This run uses the ASAP7 PDK with modified .lib files. The gates' delay, capacitance and power values were changed, so the results differ from those of the original ASAP7. The other PDK files (.lef, .gds, wire RC) are unchanged.

`config.mk`:
```
export PLATFORM = asap7
export DESIGN_NAME = alu_arbiter
export DESIGN_NICKNAME = d
export VERILOG_FILES = /design/src/rtl/alu_arbiter.sv
export SDC_FILE = /design/constraint.sdc
export NUM_CORES = 1
export LEC_CHECK = 0
export CAP_MARGIN = 0
export CORE_AREA = 1 1 9.8 10
export CORNER = TC
export DETAILED_ROUTE_END_ITERATION = 10
export DIE_AREA = 0 0 10.8 11
export DONT_BUFFER_PORTS = 1
export SLEW_MARGIN = 0
export SYNTH_ARGS = -nofsm -noshare
export SYNTH_HDL_FRONTEND = slang
export SYNTH_SLANG_ARGS = --single-unit
export TC_NLDM_LIB_FILES = /design/modified/asap7sc7p5t_AO_RVT_TT_nldm_211120.lib /design/modified/asap7sc7p5t_INVBUF_RVT_TT_nldm_220122.lib /design/modified/asap7sc7p5t_OA_RVT_TT_nldm_211120.lib /design/modified/asap7sc7p5t_SIMPLE_RVT_TT_nldm_211120.lib /design/modified/asap7sc7p5t_SEQ_RVT_TT_nldm_220123.lib
```
`constraint.sdc`:
```
# times in ps, capacitances in fF
create_clock -name clk -period 420 [get_ports clk]
set_input_delay 63 -clock clk [delete_from_list [all_inputs] [get_ports clk]]
set_output_delay 63 -clock clk [all_outputs]
set_load 0.5 [all_outputs]
```
`src/rtl/alu_arbiter.sv`:
```
// alu_arbiter: two-requester round-robin front end for a shared ALU.
// Ports: clk/rst, req0_*/req1_* request channels, ALU drive (OPA..INP_VALID),
//        ALU return (RES + flags), rsp_* one-cycle response with owner id.
module alu_arbiter #(
  parameter int WIDTH     = 8,
  parameter int CMD_WIDTH = 4,
  parameter int MUL_LAT   = 2,
  parameter int STD_LAT   = 1
) (
  input  logic                 clk,
  input  logic                 rst,
  input  logic                 req0_valid,
  output logic                 req0_ready,
  input  logic [WIDTH-1:0]     req0_opa,
  input  logic [WIDTH-1:0]     req0_opb,
  input  logic [CMD_WIDTH:0]   req0_cmd,
  input  logic                 req0_mode,
  input  logic                 req0_cin,
  input  logic                 req1_valid,
  output logic                 req1_ready,
  input  logic [WIDTH-1:0]     req1_opa,
  input  logic [WIDTH-1:0]     req1_opb,
  input  logic [CMD_WIDTH:0]   req1_cmd,
  input  logic                 req1_mode,
  input  logic                 req1_cin,
  output logic [WIDTH-1:0]     OPA,
  output logic [WIDTH-1:0]     OPB,
  output logic [CMD_WIDTH:0]   CMD,
  output logic                 MODE,
  output logic                 CIN,
  output logic                 CE,
  output logic [1:0]           INP_VALID,
  input  logic [WIDTH:0]       RES,
  input  logic                 OFLOW,
  input  logic                 COUT,
  input  logic                 E,
  input  logic                 G,
  input  logic                 L,
  input  logic                 ERR,
  output logic                 rsp_valid,
  output logic                 rsp_id,
  output logic [WIDTH:0]       rsp_res,
  output logic [5:0]           rsp_flags
);

  localparam int MAXLAT = (MUL_LAT > STD_LAT) ? MUL_LAT : STD_LAT;
  localparam int CW     = (MAXLAT > 2) ? $clog2(MAXLAT) : 1;

  // Counter holds "remaining WAIT cycles minus one", so WAIT lasts LAT cycles.
  localparam logic [CW-1:0] MUL_LD = CW'(MUL_LAT - 1);
  localparam logic [CW-1:0] STD_LD = CW'(STD_LAT - 1);

  localparam logic [CMD_WIDTH:0] CMD_MUL_A = (CMD_WIDTH + 1)'(9);
  localparam logic [CMD_WIDTH:0] CMD_MUL_B = (CMD_WIDTH + 1)'(10);

  typedef enum logic [1:0] {
    IDLE,
    ISSUE,
    WAIT,
    RESP
  } state_t;

  state_t               state_q, state_d;
  logic                 ptr_q, ptr_d;
  logic [CW-1:0]        cnt_q, cnt_d;
  logic [WIDTH-1:0]     opa_q, opa_d;
  logic [WIDTH-1:0]     opb_q, opb_d;
  logic [CMD_WIDTH:0]   cmd_q, cmd_d;
  logic                 mode_q, mode_d;
  logic                 cin_q, cin_d;
  logic                 id_q, id_d;
  logic                 rid_q, rid_d;
  logic [WIDTH:0]       rres_q, rres_d;
  logic [5:0]           rfl_q, rfl_d;

  logic gnt0, gnt1, is_mul, idle;

  // Pointer only breaks ties; a lone requester always wins.
  assign gnt0 = req0_valid & (~req1_valid | ~ptr_q);
  assign gnt1 = req1_valid & (~req0_valid | ptr_q);
  assign idle = (state_q == IDLE);

  assign is_mul = mode_q & ((cmd_q == CMD_MUL_A) | (cmd_q == CMD_MUL_B));

  always_comb begin
    state_d = state_q;
    ptr_d   = ptr_q;
    cnt_d   = cnt_q;
    opa_d   = opa_q;
    opb_d   = opb_q;
    cmd_d   = cmd_q;
    mode_d  = mode_q;
    cin_d   = cin_q;
    id_d    = id_q;
    rid_d   = rid_q;
    rres_d  = rres_q;
    rfl_d   = rfl_q;
    unique case (state_q)
      IDLE: begin
        if (gnt0 | gnt1) begin
          opa_d   = gnt1 ? req1_opa  : req0_opa;
          opb_d   = gnt1 ? req1_opb  : req0_opb;
          cmd_d   = gnt1 ? req1_cmd  : req0_cmd;
          mode_d  = gnt1 ? req1_mode : req0_mode;
          cin_d   = gnt1 ? req1_cin  : req0_cin;
          id_d    = gnt1;
          ptr_d   = ~gnt1;
          state_d = ISSUE;
        end
      end
      ISSUE: begin
        cnt_d   = is_mul ? MUL_LD : STD_LD;
        state_d = WAIT;
      end
      WAIT: begin
        if (cnt_q == '0) begin
          rres_d  = RES;
          rfl_d   = {OFLOW, COUT, E, G, L, ERR};
          rid_d   = id_q;
          state_d = RESP;
        end else begin
          cnt_d = cnt_q - CW'(1);
        end
      end
      RESP: begin
        state_d = IDLE;
      end
      default: begin
        state_d = IDLE;
      end
    endcase
  end

  always_ff @(posedge clk or posedge rst) begin
    if (rst) begin
      state_q <= IDLE;
      ptr_q   <= 1'b0;
      cnt_q   <= '0;
      opa_q   <= '0;
      opb_q   <= '0;
      cmd_q   <= '0;
      mode_q  <= 1'b0;
      cin_q   <= 1'b0;
      id_q    <= 1'b0;
      rid_q   <= 1'b0;
      rres_q  <= '0;
      rfl_q   <= '0;
    end else begin
      state_q <= state_d;
      ptr_q   <= ptr_d;
      cnt_q   <= cnt_d;
      opa_q   <= opa_d;
      opb_q   <= opb_d;
      cmd_q   <= cmd_d;
      mode_q  <= mode_d;
      cin_q   <= cin_d;
      id_q    <= id_d;
      rid_q   <= rid_d;
      rres_q  <= rres_d;
      rfl_q   <= rfl_d;
    end
  end

  // Readies are combinational, so reset must mask them directly.
  assign req0_ready = ~rst & idle & gnt0;
  assign req1_ready = ~rst & idle & gnt1;

  assign OPA       = opa_q;
  assign OPB       = opb_q;
  assign CMD       = cmd_q;
  assign MODE      = mode_q;
  assign CIN       = cin_q;
  assign CE        = (state_q == ISSUE) | (state_q == WAIT);
  assign INP_VALID = (state_q == ISSUE) ? 2'b11 : 2'b00;
  assign rsp_valid = (state_q == RESP);
  assign rsp_id    = rid_q;
  assign rsp_res   = rres_q;
  assign rsp_flags = rfl_q;

endmodule

```
`asap7_excerpts/config.mk`:
```
# From asap7/config.mk (excerpt)
# The design's config.mk overrides what is set with ?=.
export DONT_USE_CELLS          = *x1p*_ASAP7* *xp*_ASAP7*
export DONT_USE_CELLS          += SDF* ICG*
export IO_PLACER_H             ?= M4
export IO_PLACER_V             ?= M5
export MIN_ROUTING_LAYER       ?= M2
export MIN_CLK_ROUTING_LAYER   ?= M4
export MAX_ROUTING_LAYER       ?= M7
```
`asap7_excerpts/tech.lef`:
```
# From asap7/lef/asap7_tech_1x_201209.lef (excerpt)
LAYER M2
  TYPE ROUTING ;
  DIRECTION HORIZONTAL ;
  WIDTH 0.018 ;
  PITCH 0.045 0.036 ;
END M2
LAYER M3
  TYPE ROUTING ;
  DIRECTION VERTICAL ;
  PITCH 0.036 ;
  WIDTH 0.018 ;
END M3
LAYER M4
  TYPE ROUTING ;
  DIRECTION HORIZONTAL ;
  PITCH 0.048 ;
  WIDTH 0.024 ;
END M4
LAYER M5
  TYPE ROUTING ;
  DIRECTION VERTICAL ;
  PITCH 0.048 ;
  WIDTH 0.024 ;
END M5
LAYER M6
  TYPE ROUTING ;
  DIRECTION HORIZONTAL ;
  PITCH 0.064 ;
  WIDTH 0.032 ;
END M6
LAYER M7
  TYPE ROUTING ;
  DIRECTION VERTICAL ;
  PITCH 0.064 ;
  WIDTH 0.032 ;
  TYPE ROUTING ;
  DIRECTION VERTICAL ;
END M7
# From asap7/lef/asap7sc7p5t_28_R_1x_220121a.lef (excerpt)
SITE asap7sc7p5t
  CLASS CORE ;
  SIZE 0.054 BY 0.270 ;
END asap7sc7p5t
```
`asap7_excerpts/setRC.tcl`:
```
# From asap7/setRC.tcl (excerpt)
# kohm/um and fF/um, for estimates until the routed wires are extracted.
set_layer_rc -layer M2 -resistance 4.62311E-02 -capacitance 1.84542E-01
set_layer_rc -layer M3 -resistance 3.63251E-02 -capacitance 1.53955E-01
set_layer_rc -layer M4 -resistance 2.03083E-02 -capacitance 1.89434E-01
set_layer_rc -layer M5 -resistance 1.93005E-02 -capacitance 1.71593E-01
set_layer_rc -layer M6 -resistance 1.18619E-02 -capacitance 1.76146E-01
set_layer_rc -layer M7 -resistance 1.25311E-02 -capacitance 1.47030E-01
set_wire_rc -signal -resistance 3.23151E-02 -capacitance 1.73323E-01
set_wire_rc -clock -resistance 5.13971E-02 -capacitance 1.44549E-01
```
`asap7_excerpts/modified/cells.lib`:
```
/* modified .lib (not the original values) */
/* Excerpt of the modified library that the flow read. Cells: for some kinds of gate, the type with
   the most instances after synthesis of run 1. It also covers part of the worst setup path after
   synthesis of run 1. Delay tables are given for some arcs of that path, cut to the rows and
   columns near its slews and loads. The other tables are samples, cut to their first index points.
   All files have the units and conditions of the first. Everything else is left out. */
/* /design/modified/asap7sc7p5t_AO_RVT_TT_nldm_211120.lib (modified) */
library (asap7sc7p5t_AO_RVT_TT_nldm_211120) {
  delay_model : table_lookup;
  capacitive_load_unit (1,ff);
  leakage_power_unit : "1pW";
  time_unit : "1ps";
  voltage_unit : "1V";
  input_threshold_pct_fall : 50;
  input_threshold_pct_rise : 50;
  nom_voltage : 0.7;
  output_threshold_pct_fall : 50;
  output_threshold_pct_rise : 50;
  slew_lower_threshold_pct_fall : 10;
  slew_lower_threshold_pct_rise : 10;
  slew_upper_threshold_pct_fall : 90;
  slew_upper_threshold_pct_rise : 90;
  lu_table_template (delay_template_7x7_x1) {
    variable_1 : input_net_transition;
    variable_2 : total_output_net_capacitance;
  }
  power_lut_template (power_template_7x7_x1) {
    variable_1 : input_transition_time;
    variable_2 : total_output_net_capacitance;
  }
  cell (AO222x2_ASAP7_75t_R) {
    area : 0.17496;
    leakage_power () {
      value : 393.79;
    }
    pin (Y) {
      direction : output;
      function : "(A1 * A2) + (B1 * B2) + (C1 * C2)";
      timing () {
        related_pin : "A1";
        timing_sense : positive_unate;
        timing_type : combinational;
        cell_rise (delay_template_7x7_x1) {
          index_1 ("5, 10");
          index_2 ("1.44, 2.88");
          values ( \
            "45.1488, 52.2482", \
            "47.7046, 54.7978" \
          );
        }
      }
      internal_power () {
        related_pin : "C2";
        when : "(!A1 * !A2 * !B1 * !B2 * C1)";
        rise_power (power_template_7x7_x1) {
          index_1 ("5, 10");
          index_2 ("1.44, 2.88");
          values ( \
            "0.156758, 0.163538", \
            "0.154808, 0.161275" \
          );
        }
      }
    }
    pin (A1) {
      direction : input;
      capacitance : 0.630153;
    }
    pin (A2) {
      direction : input;
      capacitance : 0.591866;
    }
    pin (B1) {
      direction : input;
      capacitance : 0.626058;
    }
    pin (B2) {
      direction : input;
      capacitance : 0.573903;
    }
    pin (C1) {
      direction : input;
      capacitance : 0.677516;
    }
    pin (C2) {
      direction : input;
      capacitance : 0.627655;
    }
  }
}
/* /design/modified/asap7sc7p5t_INVBUF_RVT_TT_nldm_220122.lib (modified) */
library (asap7sc7p5t_INVBUF_RVT_TT_nldm_211120) {
  lu_table_template (delay_template_7x7_x1) {
    variable_1 : input_net_transition;
    variable_2 : total_output_net_capacitance;
  }
  power_lut_template (power_template_7x7_x1) {
    variable_1 : input_transition_time;
    variable_2 : total_output_net_capacitance;
  }
  cell (BUFx3_ASAP7_75t_R) {
    area : 0.08748;
    leakage_power () {
      value : 390.855;
    }
    pin (Y) {
      direction : output;
      function : "A";
      timing () {
        related_pin : "A";
        timing_sense : positive_unate;
        timing_type : combinational;
        cell_rise (delay_template_7x7_x1) {
          index_1 ("5, 10, 20");
          index_2 ("1.44, 2.88");
          values ( \
            "22.6971, 26.2596", \
            "25.3198, 28.8646", \
            "30.191, 33.7005" \
          );
        }
      }
    }
    pin (A) {
      direction : input;
      capacitance : 0.667365;
    }
  }
  cell (INVx1_ASAP7_75t_R) {
    area : 0.04374;
    leakage_power () {
      value : 95.1554;
    }
    pin (Y) {
      direction : output;
      function : "!A";
      timing () {
        related_pin : "A";
        timing_sense : negative_unate;
        timing_type : combinational;
        cell_rise (delay_template_7x7_x1) {
          index_1 ("5, 10, 20");
          index_2 ("23.04, 46.08");
          values ( \
            "103.643, 202.567", \
            "105.484, 204.403", \
            "109.552, 208.355" \
          );
        }
      }
      internal_power () {
        related_pin : "A";
        rise_power (power_template_7x7_x1) {
          index_1 ("5, 10");
          index_2 ("0.72, 1.44");
          values ( \
            "0.115497, 0.118519", \
            "0.110425, 0.113276" \
          );
        }
      }
    }
    pin (A) {
      direction : input;
      capacitance : 0.781109;
    }
  }
}
/* /design/modified/asap7sc7p5t_OA_RVT_TT_nldm_211120.lib (modified) */
library (asap7sc7p5t_OA_RVT_TT_nldm_211120) {
  lu_table_template (delay_template_7x7_x1) {
    variable_1 : input_net_transition;
    variable_2 : total_output_net_capacitance;
  }
  cell (OA211x2_ASAP7_75t_R) {
    area : 0.11664;
    leakage_power () {
      value : 270.943;
    }
    pin (Y) {
      direction : output;
      function : "(A1 * B * C) + (A2 * B * C)";
      timing () {
        related_pin : "A1";
        timing_sense : positive_unate;
        timing_type : combinational;
        cell_rise (delay_template_7x7_x1) {
          index_1 ("5, 10, 20");
          index_2 ("1.44, 2.88, 5.76");
          values ( \
            "29.6961, 34.4221, 42.3126", \
            "31.2866, 36.0185, 43.8997", \
            "34.7804, 39.4952, 47.3531" \
          );
        }
      }
    }
    pin (A1) {
      direction : input;
      capacitance : 0.605234;
    }
    pin (A2) {
      direction : input;
      capacitance : 0.640966;
    }
    pin (B) {
      direction : input;
      capacitance : 0.488327;
    }
    pin (C) {
      direction : input;
      capacitance : 0.501523;
    }
  }
}
/* /design/modified/asap7sc7p5t_SIMPLE_RVT_TT_nldm_211120.lib (modified) */
library (asap7sc7p5t_SIMPLE_RVT_TT_nldm_211120) {
  lu_table_template (delay_template_7x7_x1) {
    variable_1 : input_net_transition;
    variable_2 : total_output_net_capacitance;
  }
  cell (AND2x2_ASAP7_75t_R) {
    area : 0.08748;
    pin (Y) {
      direction : output;
      function : "(A * B)";
      timing () {
        related_pin : "A";
        timing_sense : positive_unate;
        timing_type : combinational;
        cell_rise (delay_template_7x7_x1) {
          index_1 ("160, 320");
          index_2 ("1.44, 2.88");
          values ( \
            "47.385, 52.1307", \
            "57.7497, 62.9761" \
          );
        }
      }
    }
    pin (A) {
      direction : input;
      capacitance : 0.507492;
    }
    pin (B) {
      direction : input;
      capacitance : 0.552638;
    }
  }
  cell (AND4x1_ASAP7_75t_R) {
    area : 0.10206;
    leakage_power () {
      value : 153.853;
    }
    pin (Y) {
      direction : output;
      function : "(A * B * C * D)";
    }
    pin (A) {
      direction : input;
      capacitance : 0.624351;
    }
    pin (B) {
      direction : input;
      capacitance : 0.580147;
    }
    pin (C) {
      direction : input;
      capacitance : 0.576769;
    }
    pin (D) {
      direction : input;
      capacitance : 0.596168;
    }
  }
  cell (NAND2x1_ASAP7_75t_R) {
    area : 0.08748;
    leakage_power () {
      value : 146.889;
    }
    pin (Y) {
      direction : output;
      function : "(!A) + (!B)";
      timing () {
        related_pin : "A";
        timing_sense : negative_unate;
        timing_type : combinational;
        cell_rise (delay_template_7x7_x1) {
          index_1 ("5, 10, 20");
          index_2 ("0.72, 1.44");
          values ( \
            "17.8486, 22.947", \
            "20.7991, 26.0649", \
            "27.0912, 32.2577" \
          );
        }
      }
    }
    pin (A) {
      direction : input;
      capacitance : 1.18822;
    }
    pin (B) {
      direction : input;
      capacitance : 1.1884;
    }
  }
  cell (NOR2x1_ASAP7_75t_R) {
    area : 0.08748;
    leakage_power () {
      value : 123.094;
    }
    pin (Y) {
      direction : output;
      function : "(!A * !B)";
      timing () {
        related_pin : "A";
        timing_sense : negative_unate;
        timing_type : combinational;
        cell_rise (delay_template_7x7_x1) {
          index_1 ("5, 10, 20");
          index_2 ("0.72, 1.44, 2.88");
          values ( \
            "10.6356, 13.8507, 20.1845", \
            "12.3586, 15.5991, 21.9659", \
            "15.0944, 18.7002, 25.1011" \
          );
        }
      }
    }
    pin (A) {
      direction : input;
      capacitance : 1.2517;
    }
    pin (B) {
      direction : input;
      capacitance : 1.27147;
    }
  }
  cell (OR3x1_ASAP7_75t_R) {
    area : 0.08748;
    leakage_power () {
      value : 126.447;
    }
    pin (Y) {
      direction : output;
      function : "(A) + (B) + (C)";
      timing () {
        related_pin : "A";
        timing_sense : positive_unate;
        timing_type : combinational;
        cell_rise (delay_template_7x7_x1) {
          index_1 ("5, 10, 20");
          index_2 ("0.72, 1.44, 2.88");
          values ( \
            "17.8283, 21.9291, 29.7221", \
            "20.0737, 24.1668, 31.9721", \
            "23.9262, 28.0292, 35.8431" \
          );
        }
      }
    }
    pin (A) {
      direction : input;
      capacitance : 0.597424;
    }
    pin (B) {
      direction : input;
      capacitance : 0.558593;
    }
    pin (C) {
      direction : input;
      capacitance : 0.558881;
    }
  }
  cell (TIEHIx1_ASAP7_75t_R) {
    area : 0.04374;
    leakage_power () {
      value : 1.52569;
    }
    pin (H) {
      direction : output;
      function : "1";
    }
  }
  cell (XOR2x2_ASAP7_75t_R) {
    area : 0.16038;
    leakage_power () {
      value : 342.192;
    }
    pin (Y) {
      direction : output;
      function : "(A * !B) + (!A * B)";
      timing () {
        related_pin : "A";
        timing_sense : positive_unate;
        timing_type : combinational;
        when : "!B";
        cell_rise (delay_template_7x7_x1) {
          index_1 ("5, 10, 20");
          index_2 ("1.44, 2.88, 5.76");
          values ( \
            "23.0693, 26.9818, 33.6871", \
            "24.2774, 28.1872, 34.8924", \
            "26.5175, 30.409, 37.0908" \
          );
        }
      }
    }
    pin (A) {
      direction : input;
      capacitance : 1.13263;
    }
    pin (B) {
      direction : input;
      capacitance : 1.1956;
    }
  }
}
/* /design/modified/asap7sc7p5t_SEQ_RVT_TT_nldm_220123.lib (modified) */
library (asap7sc7p5t_SEQ_RVT_TT_nldm_220123) {
  lu_table_template (delay_template_7x7) {
    variable_1 : input_net_transition;
    variable_2 : total_output_net_capacitance;
  }
  power_lut_template (passive_power_template_7x1) {
    variable_1 : input_transition_time;
  }
  cell (DFFASRHQNx1_ASAP7_75t_R) {
    area : 0.37908;
    leakage_power () {
      value : 444.375;
    }
    pin (QN) {
      direction : output;
      function : "IQN";
      timing () {
        related_pin : "CLK";
        timing_sense : non_unate;
        timing_type : rising_edge;
        cell_rise (delay_template_7x7) {
          index_1 ("5, 10, 20");
          index_2 ("0.72, 1.44");
          values ( \
            "69.2361, 76.238", \
            "71.5644, 78.5641", \
            "76.0942, 83.1172" \
          );
        }
      }
    }
    pin (CLK) {
      direction : input;
      capacitance : 0.536963;
      internal_power () {
        when : "(!D * !RESETN * !SETN * !QN)";
        rise_power (passive_power_template_7x1) {
          index_1 ("5, 10, 20");
          values ( \
            "0.19225, 0.190158, 0.186644" \
          );
        }
      }
    }
    pin (D) {
      direction : input;
      capacitance : 0.651548;
    }
    pin (RESETN) {
      direction : input;
      capacitance : 0.858156;
    }
    pin (SETN) {
      direction : input;
      capacitance : 1.25216;
    }
    ff (IQN,IQNN) {
      clear : "!SETN";
      clocked_on : "CLK";
      next_state : "!D";
      preset : "!RESETN";
    }
  }
}
```
# results with the modified .lib
# After elaboration in Yosys (flattened, before gate mapping)

Index checks and enable logic that the tools add are counted.

Register bits: 44
Bits of input ports: 65
Output and inout bits: 45
Word-level logic and storage cells: 54

Add/sub/neg operators: 1
Equality and inequality tests: 7
Multiplexer cells: 12
Bitwise gates (word level): 17
Reductions and logical operators: 5

Operators with widths:

| cell                | count |
|---|---|
| $mux 8              | 2 |
| $eq 5x4->1 const B  | 2 |
| $pmux 2 s4          | 1 |
| $and 1x1->1         | 6 |
| $mux 2              | 3 |
| $not 1->1           | 6 |
| $reduce_and 2->1    | 3 |
| $mux 5              | 1 |
| $or 1x1->1          | 5 |
| $eq 2x2->1 const B  | 2 |
| $mux 1              | 4 |
| $eq 2x1->1 const B  | 1 |
| $logic_not 2->1     | 1 |
| $ne 2x1->1 const B  | 1 |
| $ne 2x2->1 const B  | 1 |
| $pmux 1 s2          | 1 |
| $reduce_bool 2->1   | 1 |
| $sub 1x1->1 const B | 1 |

# Longest topological paths before layout

Gate-level depths: netlist of run 1.

Depth in word-level cells: 6
Gate-level depth with buffers: 5
Mapped depth without buffers: 3

# Worst setup path after synthesis of run 1

OpenSTA, ideal clock, no wires.

Path type: input to output
Start point: input port rst
End point: output port req0_ready
Data arrival time: 289.8 ps
Required time: 357.0 ps
Path slack: 67.2 ps
Stages: 2
Buffers on the path: 0
Path through: INVx1 > AND2x2

Cells in the longest elaborated chain, start to end: 3

RTL lines:

| what                     | RTL line | text |
|---|---|---|
| start, declared          | 11       | `input logic rst,` |
| $not 1->1                | 165      | `assign req0_ready = ~rst & idle & gnt0;` |
| $and 1x1->1 (2 in a row) | 165      |  |
| end, declared            | 13       | `output logic req0_ready,` |

No other way between the ends.

# Worst setup path after layout of run 1

Start point: register ptr_q
End point: output port req0_ready

Cells in the longest elaborated chain, start to end: 4

RTL lines:

| what                   | RTL line | text |
|---|---|---|
| start, declared        | 64       | `logic ptr_q, ptr_d;` |
| start signal, assigned | 150      | `ptr_q <= ptr_d;` |
| $not 1->1              | 79       | `assign gnt0 = req0_valid & (~req1_valid \| ~ptr_q);` |
| $or 1x1->1             | 79       |  |
| $and 1x1->1            | 79       |  |
| $and 1x1->1            | 165      |  |

No other way between the ends.

# Cells and area after synthesis of run 1, for the excerpt's cell types

Cells by type:

| library cell                 | count | area of all instances (µm²) |
|---|---|---|
| INVx1                        | 59    | 2.581 |
| DFFASRHQNx1                  | 44    | 16.680 |
| AO222x2                      | 23    | 4.024 |
| AND4x1                       | 16    | 1.633 |
| BUFx3                        | 6     | 0.525 |
| XOR2x2                       | 3     | 0.481 |
| AND2x2                       | 3     | 0.262 |
| NAND2x1                      | 2     | 0.175 |
| OA211x2                      | 1     | 0.117 |
| NOR2x1                       | 1     | 0.087 |
| OR3x1                        | 1     | 0.087 |
| TIEHIx1                      | 1     | 0.044 |
| types not in the excerpt (9) | 32    | 3.558 |
| all cells                    | 192   | 30.254 |

# Worst setup path after synthesis of run 1, arc by arc

OpenSTA, ideal clock, no wires.

Path type: input to output
Arrival at the input port: 63.0 ps

Arc by arc:

| library cell | timing arc | edges        | input transition (ps) | load (fF) | arc delay (ps) |
|---|---|---|---|---|---|
| INVx1        | A to Y     | fall to rise | 0.0                   | 38.77     | 169.4 |
| AND2x2       | A to Y     | rise to rise | 369.8                 | 0.50      | 57.5 |

Data arrival time: 289.8 ps
Required time: 357.0 ps
Path slack: 67.2 ps

# results with the modified .lib
==> results of run 1 <==
critical path, stage by stage, from the launching register on:
cell and delay [ps]:
DFFASRHQNx1 107, BUFx3 47, OA211x2 62, AND2x2 39
per-layer routing:
layer  vias to the layer above  routed length [µm]  global-route usage (%)  part of all wire (%)
M2                        1203                 236                   14.14                    33
M1                         828                   -                       -                     -
M6                           0                   0                       0                     0
M4                          65                 101                   4.378                    14
M7                           -                   0                       0                     0
M3                         188                 318                   13.99                    45
M5                           0                  55                   3.184                   7.7
path summary, 6_finish.rpt:
check | slack, ps | to | cells past startpoint | from
hold reg to reg | 88 | rsp_flags[4]$_DFFE_PP0P_ | 1 | rsp_flags[4]$_DFFE_PP0P_
setup / recovery | 13 | req0_ready | 3 | ptr_q$_DFFE_PP0P_
min in group asynchronous | 6 | CMD[3]$_DFFE_PP0P_ | 3 | rst
hold / removal | 5 | rsp_res[3]$_DFFE_PP0P_ | 3 | RES[3]
setup reg to reg | 22 | OPA[7]$_DFFE_PP0P_ | 4 | state_q[1]$_DFFE_PP0P_
max in group asynchronous | 353 | rsp_res[1]$_DFFE_PP0P_ | 3 | rst
stage by stage:
stage | instances | setup WS (ps) | power, mW | cell area (µm²)
after floorplan | 235 | 67.18 | 0.4028 | 32.13
after detailed placement | 294 | 55.21 | 0.4227 | 33.36
after global placement | 294 | 57.38 | 0.4205 | 33.36
after CTS | 361 | 0.7001 | 0.5201 | 38.35
after global routing | 367 | 1.472 | 0.5440 | 38.78
final | 367 | 12.78 | 0.5186 | 38.78
synthesized netlist by cell type (all sizes together):
master and number:
AND4 16, XOR2 3, OA21 1, AO21 1
AND3 1, AND2 4, NOR2 1, OR3 1
AO222 23, INV 59, AOI21 18, BUF 14
DFFASRHQN 44, OA211 1, AND5 1, NAND2 2
OAI21 1, TIEHI 1
registers in the layout, indices dropped and copies added (netlist names), 2 cells and up:
register   cells
state_q        2
OPA            8
OPB            8
rsp_res        9
CMD            5
rsp_flags      6
cell type report:
type / instances / share of cell area, %
Clock buffer: 6 / 1.128
Clock inverter: 2 / 0.3383
Inverter: 59 / 6.692
Multi-Input combinational cell: 75 / 25.11
Sequential cell: 44 / 43.01
Tap cell: 66 / 4.962
Tie cell: 44 / 4.962
Timing Repair Buffer: 71 / 13.80
report_power, final:
part	leakage, nW	internal [mW]	switching [mW]	total [mW]
clock	1.02	0.0123	0.0448	0.0571
combinational	27.0	0.125	0.148	0.272
sequential	12.0	0.152	0.0376	0.189
total	40.1	0.289	0.230	0.519
logic make-up (layout without fill, tap and decap cells):
kind of cell           after synthesis  after routing  synth area share, %
AND/OR/NAND/NOR                     26             26                8.578
buffers and inverters               73            138                12.92
AO/OA/AOI/OAI                       45             46                21.64
XOR/XNOR                             3              3                1.590
other                                1             44               0.1446
flip-flops                          44             44                55.13
repair_timing:
item / CTS / global route
gates cloned: 1 / 1
hold endpoints to repair: 49 / 5
hold buffers: 57 / 5
setup buffers: 1 / 0
resized for setup: 3 / 0
setup endpoints to repair: 2 / 1
pin swaps: 1 / 1
==> results.txt, run 1 <==
Synth area leaders - DFFASRHQNx1 55%, AO222x2 13%, INVx1 8.5%
Number of DRC markers in iteration 0 - 60
Ys Warns - 1
Drt drc - 0
Final Hold Fails - 0
Hold WS - 4.758 ps
Reg clk slew, reported paths - 65 ps
Distinct cells, synth - 21
DR vias/cell - 6.223
Vias in the first global route - 2236
Post-Syn Area - 30.25 µm²
Type of origin of the critical path - flop
Total GRT Usage - 7.217%
HPWL after DPL - 490.6 µm
Ant. Diodes - 0
Most common cell after layout, fill and taps aside - BUFx2
Total negative slack - 0 ps
Fin. max-slew vios - 0
# clock sinks - 44
Synth Instances - 192
Core area - 77.94 µm²
Clk_skew - 9.120 ps
WS Path Type - flop to output pin
CTS max path bufs - 2
Req. time, crit path - 357 ps
# rows - 33
Max VDD drop - 2343 µV
Remaining antenna violation count - 0
PortBufs - 0
Leakage - 40.07 nW
Status - finished clean
Via count - 2284
H-tree levels - 2
Synth top area share - 55.13%
Multi-input logic area - 9.739 µm²
Most frequent cells in the layout - 69 x BUFx2, 58 x INVx1, 44 x DFFASRHQNx1, 44 x TIEHIx1, 23 x AO222x2
Crit Path Max Fanout - 13
Largest net degree at the start of global routing - 27
Pwr dens - 13370 mW/mm²
Area growth, synth to finish - 28.19%
Register area share after synthesis - 55.13%
WP data arrival - 344 ps
Synth area leader - DFFASRHQNx1
CTS tree - done
Max Cap Viol - 0
Pin slew with the least headroom to its limit - 247.4 ps
Area of the die - 118.8 µm²
Final nets - 365
Grt ovf - 0
Synth Register Bits - 44
Num CTS Buffers - 5
Share of cells above drive strength 1 - 37.54%
Initial Util - 38.81%
First-pass GRT wire length - 1070 µm
Final setup vio count - 0
Routed wire per std cell - 1.935 µm
Min-Delay Path Class - input pin to flop
TritonRoute pass-1 iters - 4
Die Ht - 11 µm
Final Cycle Share - 96.96%
Fin crit period - 407.2 ps
Post-layout util - 49.76%
Clock root cell - BUFx2
Slew HR - 22.70%
Latest clock arrival within the worst-skew pair - 89 ps
Die width - 10.80 µm
RSZ-0062 raised after global routing - false
CP endpoint kind - output pin
Routed WL - 710 µm
Syn_area_per_cell - 0.1576 µm²
Max Clock Freq - 2.456 GHz
Top Ports - 110
Register Area - 16.68 µm²
Fillers - 413
Final GP Congestion - 0.5259
Power figures use the tool's default switching activity.
==> run 2: changes to the inputs <==
Settings changed: RECOVER_POWER set to 25.
Clock period 420 ps to 485 ps, I/O delays scaled along.
# results with the modified .lib
==> results.txt, run 2 (synthesized netlist as in run 1, its figures left out) <==
Status - finished clean
Share of cells above drive strength 1 - 32.98%
Pin slew with the least headroom to its limit - 318.1 ps
CTS tree - done
Top Ports - 110
Routed wire per std cell - 1.943 µm
# clock sinks - 44
Clk_skew - 10.04 ps
Max FFs per register - 9
Fillers - 406
Critical path's top delay family - simple AND/OR/NAND/NOR gates
Number of DRC markers in iteration 0 - 60
Fin crit period - 451.6 ps
HPWL after DPL - 483.6 µm
Total negative slack - 0 ps
Die Ht - 11 µm
Slowest cell on the critical path - DFFASRHQNx1
Fin. max-slew vios - 0
Max Clock Freq - 2.214 GHz
Num CTS Buffers - 5
Req. time, crit path - 412 ps
PortBufs - 0
Final setup vio count - 0
Reg clk slew, reported paths - 68 ps
Ant. Diodes - 0
Crit Path Max Fanout - 25
Critical Path, Cell by Cell - NAND2x1 > AND3x1 > BUFx6f > AND2x2
Reg power frac - 37.0%
Routed WL - 676 µm
Total GRT Usage - 6.894%
WP data arrival - 379 ps
Largest net degree at the start of global routing - 33
Via count - 2226
Leakage - 37.18 nW
# rows - 33
Slew HR - 0.5933%
CP endpoint kind - output pin
Post-CTS sizing - 0
Crit path buf inv count - 1
Type of origin of the critical path - flop
WS Path Type - flop to output pin
Max Cap Viol - 0
Gate power share - 52.0%
Most common cell after layout, fill and taps aside - INVx1
H-tree levels - 2
CTS max path bufs - 2
Initial Util - 38.81%
Area growth, synth to finish - 23.28%
Internal Power - 247.2 µW
Core area - 77.94 µm²
Area of the die - 118.8 µm²
Final Cycle Share - 93.12%
Switching Power - 196.8 µW
Final WS setup - 33.37 ps
Most frequent cells in the layout - 59 x INVx1, 54 x BUFx2, 44 x DFFASRHQNx1, 44 x TIEHIx1, 23 x AO222x2
Switching share of power - 44.32%
First-pass GRT wire length - 1036 µm
Final GP Congestion - 0.5173
Max VDD drop - 2116 µV
Latest clock arrival within the worst-skew pair - 90 ps
TritonRoute pass-1 iters - 4
Grt ovf - 0
Max incr delay on CP - 116 ps
Dpl ws - 87.19 ps
RSZ-0062 raised after global routing - false
Final nets - 346
Clock power share - 11.0%
Drt drc - 0
Clock root cell - BUFx2
Min-Delay Path Class - input pin to flop
Vias in the first global route - 2110
Pwr dens - 11910 mW/mm²
Die width - 10.80 µm
Remaining antenna violation count - 0
Final Hold Fails - 0
DR vias/cell - 6.397
[run 2: area by class of cell]
cell class                 instances  area, µm²  share of cell area (%)
sequential                        44      16.68                   44.72
multi-input combinational         74      9.623                   25.80
timing repair buffer              53      3.995                   10.71
inverter                          59      2.581                   6.919
tap                               66      1.925                   5.160
tie                               44      1.925                   5.160
clock buffer                       6     0.4374                   1.173
clock inverter                     2     0.1312                  0.3518
[run 2: power by group through the flow]
stage | Sequential (mW) | Clock [mW] | Combinational (mW)
finish | 0.164 | 0.0488 | 0.231
global route | 0.168 | 0.0533 | 0.245
detailed placement | 0.170 | 0 | 0.197
CTS | 0.165 | 0.0507 | 0.233
floorplan | 0.165 | 0 | 0.184
global placement | 0.169 | 0 | 0.195
[run 2: metrics by stage]
step           total power, mW  utilization (%)  area (µm²)  instances  hold WS (ps)
3_5_place_dp            0.3666            42.65       33.24        292         84.77
4_1_cts                 0.4483            47.89       37.32        348         5.030
5_1_grt                 0.4658            47.85       37.30        348         4.030
6_report                0.4440            47.85       37.30        348         9.488
2_1_floorplan           0.3489                -       32.13        235         85.83
3_3_place_gp            0.3644            42.65       33.24        292         84.03
[run 2: per-layer routing]
layer	wire [µm]	part of all wire (%)	track usage, %	vias to the layer above
M1	-	-	-	787
M2	235	35	14.05	1176
M3	287	42	12.60	203
M4	94	14	4.168	60
M5	59	8.7	3.499	0
M6	0	0	0	0
M7	0	0	0	-
[run 2: worst paths after layout]
kind	startpoint	endpoint	slack (ps)	cells after the start
max in group asynchronous	rst	rsp_id$_DFFE_PP0P_	237	3
worst max register to register	state_q[1]$_DFFE_PP0P_	OPA[7]$_DFFE_PP0P_	86	4
min in group asynchronous	rst	rsp_res[3]$_DFFE_PP0P_	44	2
worst min-delay path	G	rsp_flags[2]$_DFFE_PP0P_	9	3
worst min register to register	rsp_flags[2]$_DFFE_PP0P_	rsp_flags[2]$_DFFE_PP0P_	87	1
worst max-delay path	ptr_q$_DFFE_PP0P_	req1_ready	33	4
[run 2: worst min-delay path: cells and delay by family]
family | cells | cell delay (ps)
AND/OR/NAND/NOR | 1 | 34
AO/OA/AOI/OAI | 1 | 17
buffers and inverters | 1 | 4
[run 2: what timing repair did]
item                                   4_1_cts  5_1_grt
setup buffers                                1        0
setup endpoints to repair                    1        0
endpoints found under the hold margin       52        0
hold buffers                                47        0
==> run 3: changes to the inputs <==
Settings changed: PLACE_DENSITY set to 0.58.
# results with the modified .lib
==> results.txt, run 3 (synthesized netlist as in run 1, its figures left out) <==
Status - finished clean
RSZ-0062 raised after global routing - false
Latest clock arrival within the worst-skew pair - 86 ps
Max VDD drop - 2302 µV
Slew HR - 4.741%
Leakage - 37.23 nW
Type of origin of the critical path - flop
Number of DRC markers in iteration 0 - 47
Max Cap Viol - 0
Fin crit period - 460.6 ps
PortBufs - 0
Final GP Congestion - 0.5092
Hold WS - 11.55 ps
HPWL after DPL - 491 µm
Most common cell after layout, fill and taps aside - INVx1
Clk_skew - 9.268 ps
Share of cells above drive strength 1 - 32.98%
Total GRT Usage - 7.339%
Dpl cells - 292
Pwr dens - 11880 mW/mm²
Max FFs per register - 9
Via count - 2194
Non-filler cells, final - 348
Post-layout util - 47.87%
# clock sinks - 44
Req. time, crit path - 412 ps
DR vias/cell - 6.305
Num CTS Buffers - 5
Total negative slack - 0 ps
Fin. max-slew vios - 0
Area growth, synth to finish - 23.33%
H-tree levels - 2
Final WS setup - 24.40 ps
WP data arrival - 388 ps
CTS max path bufs - 2
Min-Delay Path Class - input pin to flop
Area of the die - 118.8 µm²
Grt ovf - 0
Die Ht - 11 µm
CTS tree - done
Final Cycle Share - 94.97%
Largest net degree at the start of global routing - 31
Final Cell Area - 37.31 µm²
Reg clk slew, reported paths - 59 ps
TritonRoute pass-1 iters - 4
Ant. Diodes - 0
Fillers - 444
Die width - 10.80 µm
# rows - 33
Dpl ws - 90.82 ps
Initial Util - 38.81%
Drt drc - 0
Crit Path Max Fanout - 25
Most frequent cells in the layout - 59 x INVx1, 54 x BUFx2, 44 x DFFASRHQNx1, 44 x TIEHIx1, 23 x AO222x2
Placed Area - 33.24 µm²
Core area - 77.94 µm²
Top Ports - 110
Pin slew with the least headroom to its limit - 304.8 ps
Final Hold Fails - 0
Vias in the first global route - 2288
Final setup vio count - 0
Final nets - 347
First-pass GRT wire length - 1100 µm
Routed WL - 690 µm
Remaining antenna violation count - 0
Routed wire per std cell - 1.983 µm
Pwr Total - 443.1 µW
Clock root cell - BUFx2
Max Clock Freq - 2.171 GHz
WS Path Type - flop to output pin
CP endpoint kind - output pin
run 3: cell types whose count changed in the layout (fill, tap and decap cells not counted), sizes merged:
cell  delta
BUF      +1
INV      -1
run 3: worst paths after layout:
path	slack [ps]	cells past startpoint	start	end
max	24	3	state_q[1]$_DFFE_PP0P_	req0_ready
min	12	3	OFLOW	rsp_flags[5]$_DFFE_PP0P_
max reg2reg	61	4	state_q[1]$_DFFE_PP0P_	OPA[6]$_DFFE_PP0P_
min reg2reg	88	1	rsp_res[2]$_DFFE_PP0P_	rsp_res[2]$_DFFE_PP0P_
max in group asynchronous	241	3	rst	OPA[3]$_DFFE_PP0P_
min in group asynchronous	45	2	rst	rsp_res[3]$_DFFE_PP0P_
run 3: cell type report:
class,count,area [µm²],area share (%)
clock buffer,6,0.4374,1.172
inverter,59,2.581,6.917
sequential,44,16.68,44.70
multi-input combinational,74,9.623,25.79
clock inverter,1,0.05832,0.1563
tap,66,1.925,5.158
tie,44,1.925,5.158
timing repair buffer,54,4.082,10.94
run 3: routing by layer:
layer | track usage, % | vias to the layer above | wire [µm] | part of all wire, %
M7 | 0 | - | 0 | 0
M6 | 0 | 0 | 0 | 0
M5 | 3.499 | 0 | 58 | 8.4
M4 | 4.553 | 56 | 106 | 15
M3 | 14.25 | 198 | 305 | 44
M2 | 14.00 | 1152 | 220 | 32
M1 | - | 788 | - | -
run 3: worst max-delay path: stages, from the launching register on:
cell         delay, ps
DFFASRHQNx1        124
AND2x4              46
OA211x2             84
AND2x2              48
run 3: report_power, final:
group | total (mW) | switching (mW) | internal [mW]
Combinational | 0.231 | 0.125 | 0.106
Sequential | 0.167 | 0.0355 | 0.131
Clock | 0.0451 | 0.0354 | 0.00968
Total | 0.443 | 0.196 | 0.247
run 3: repair_timing:
action                                  in CTS  in global routing
endpoints found under the hold margin       50                  0
setup buffers                                0                  2
endpoints found under the setup margin       0                  1
gates resized for setup                      0                  0
hold buffers                                47                  0
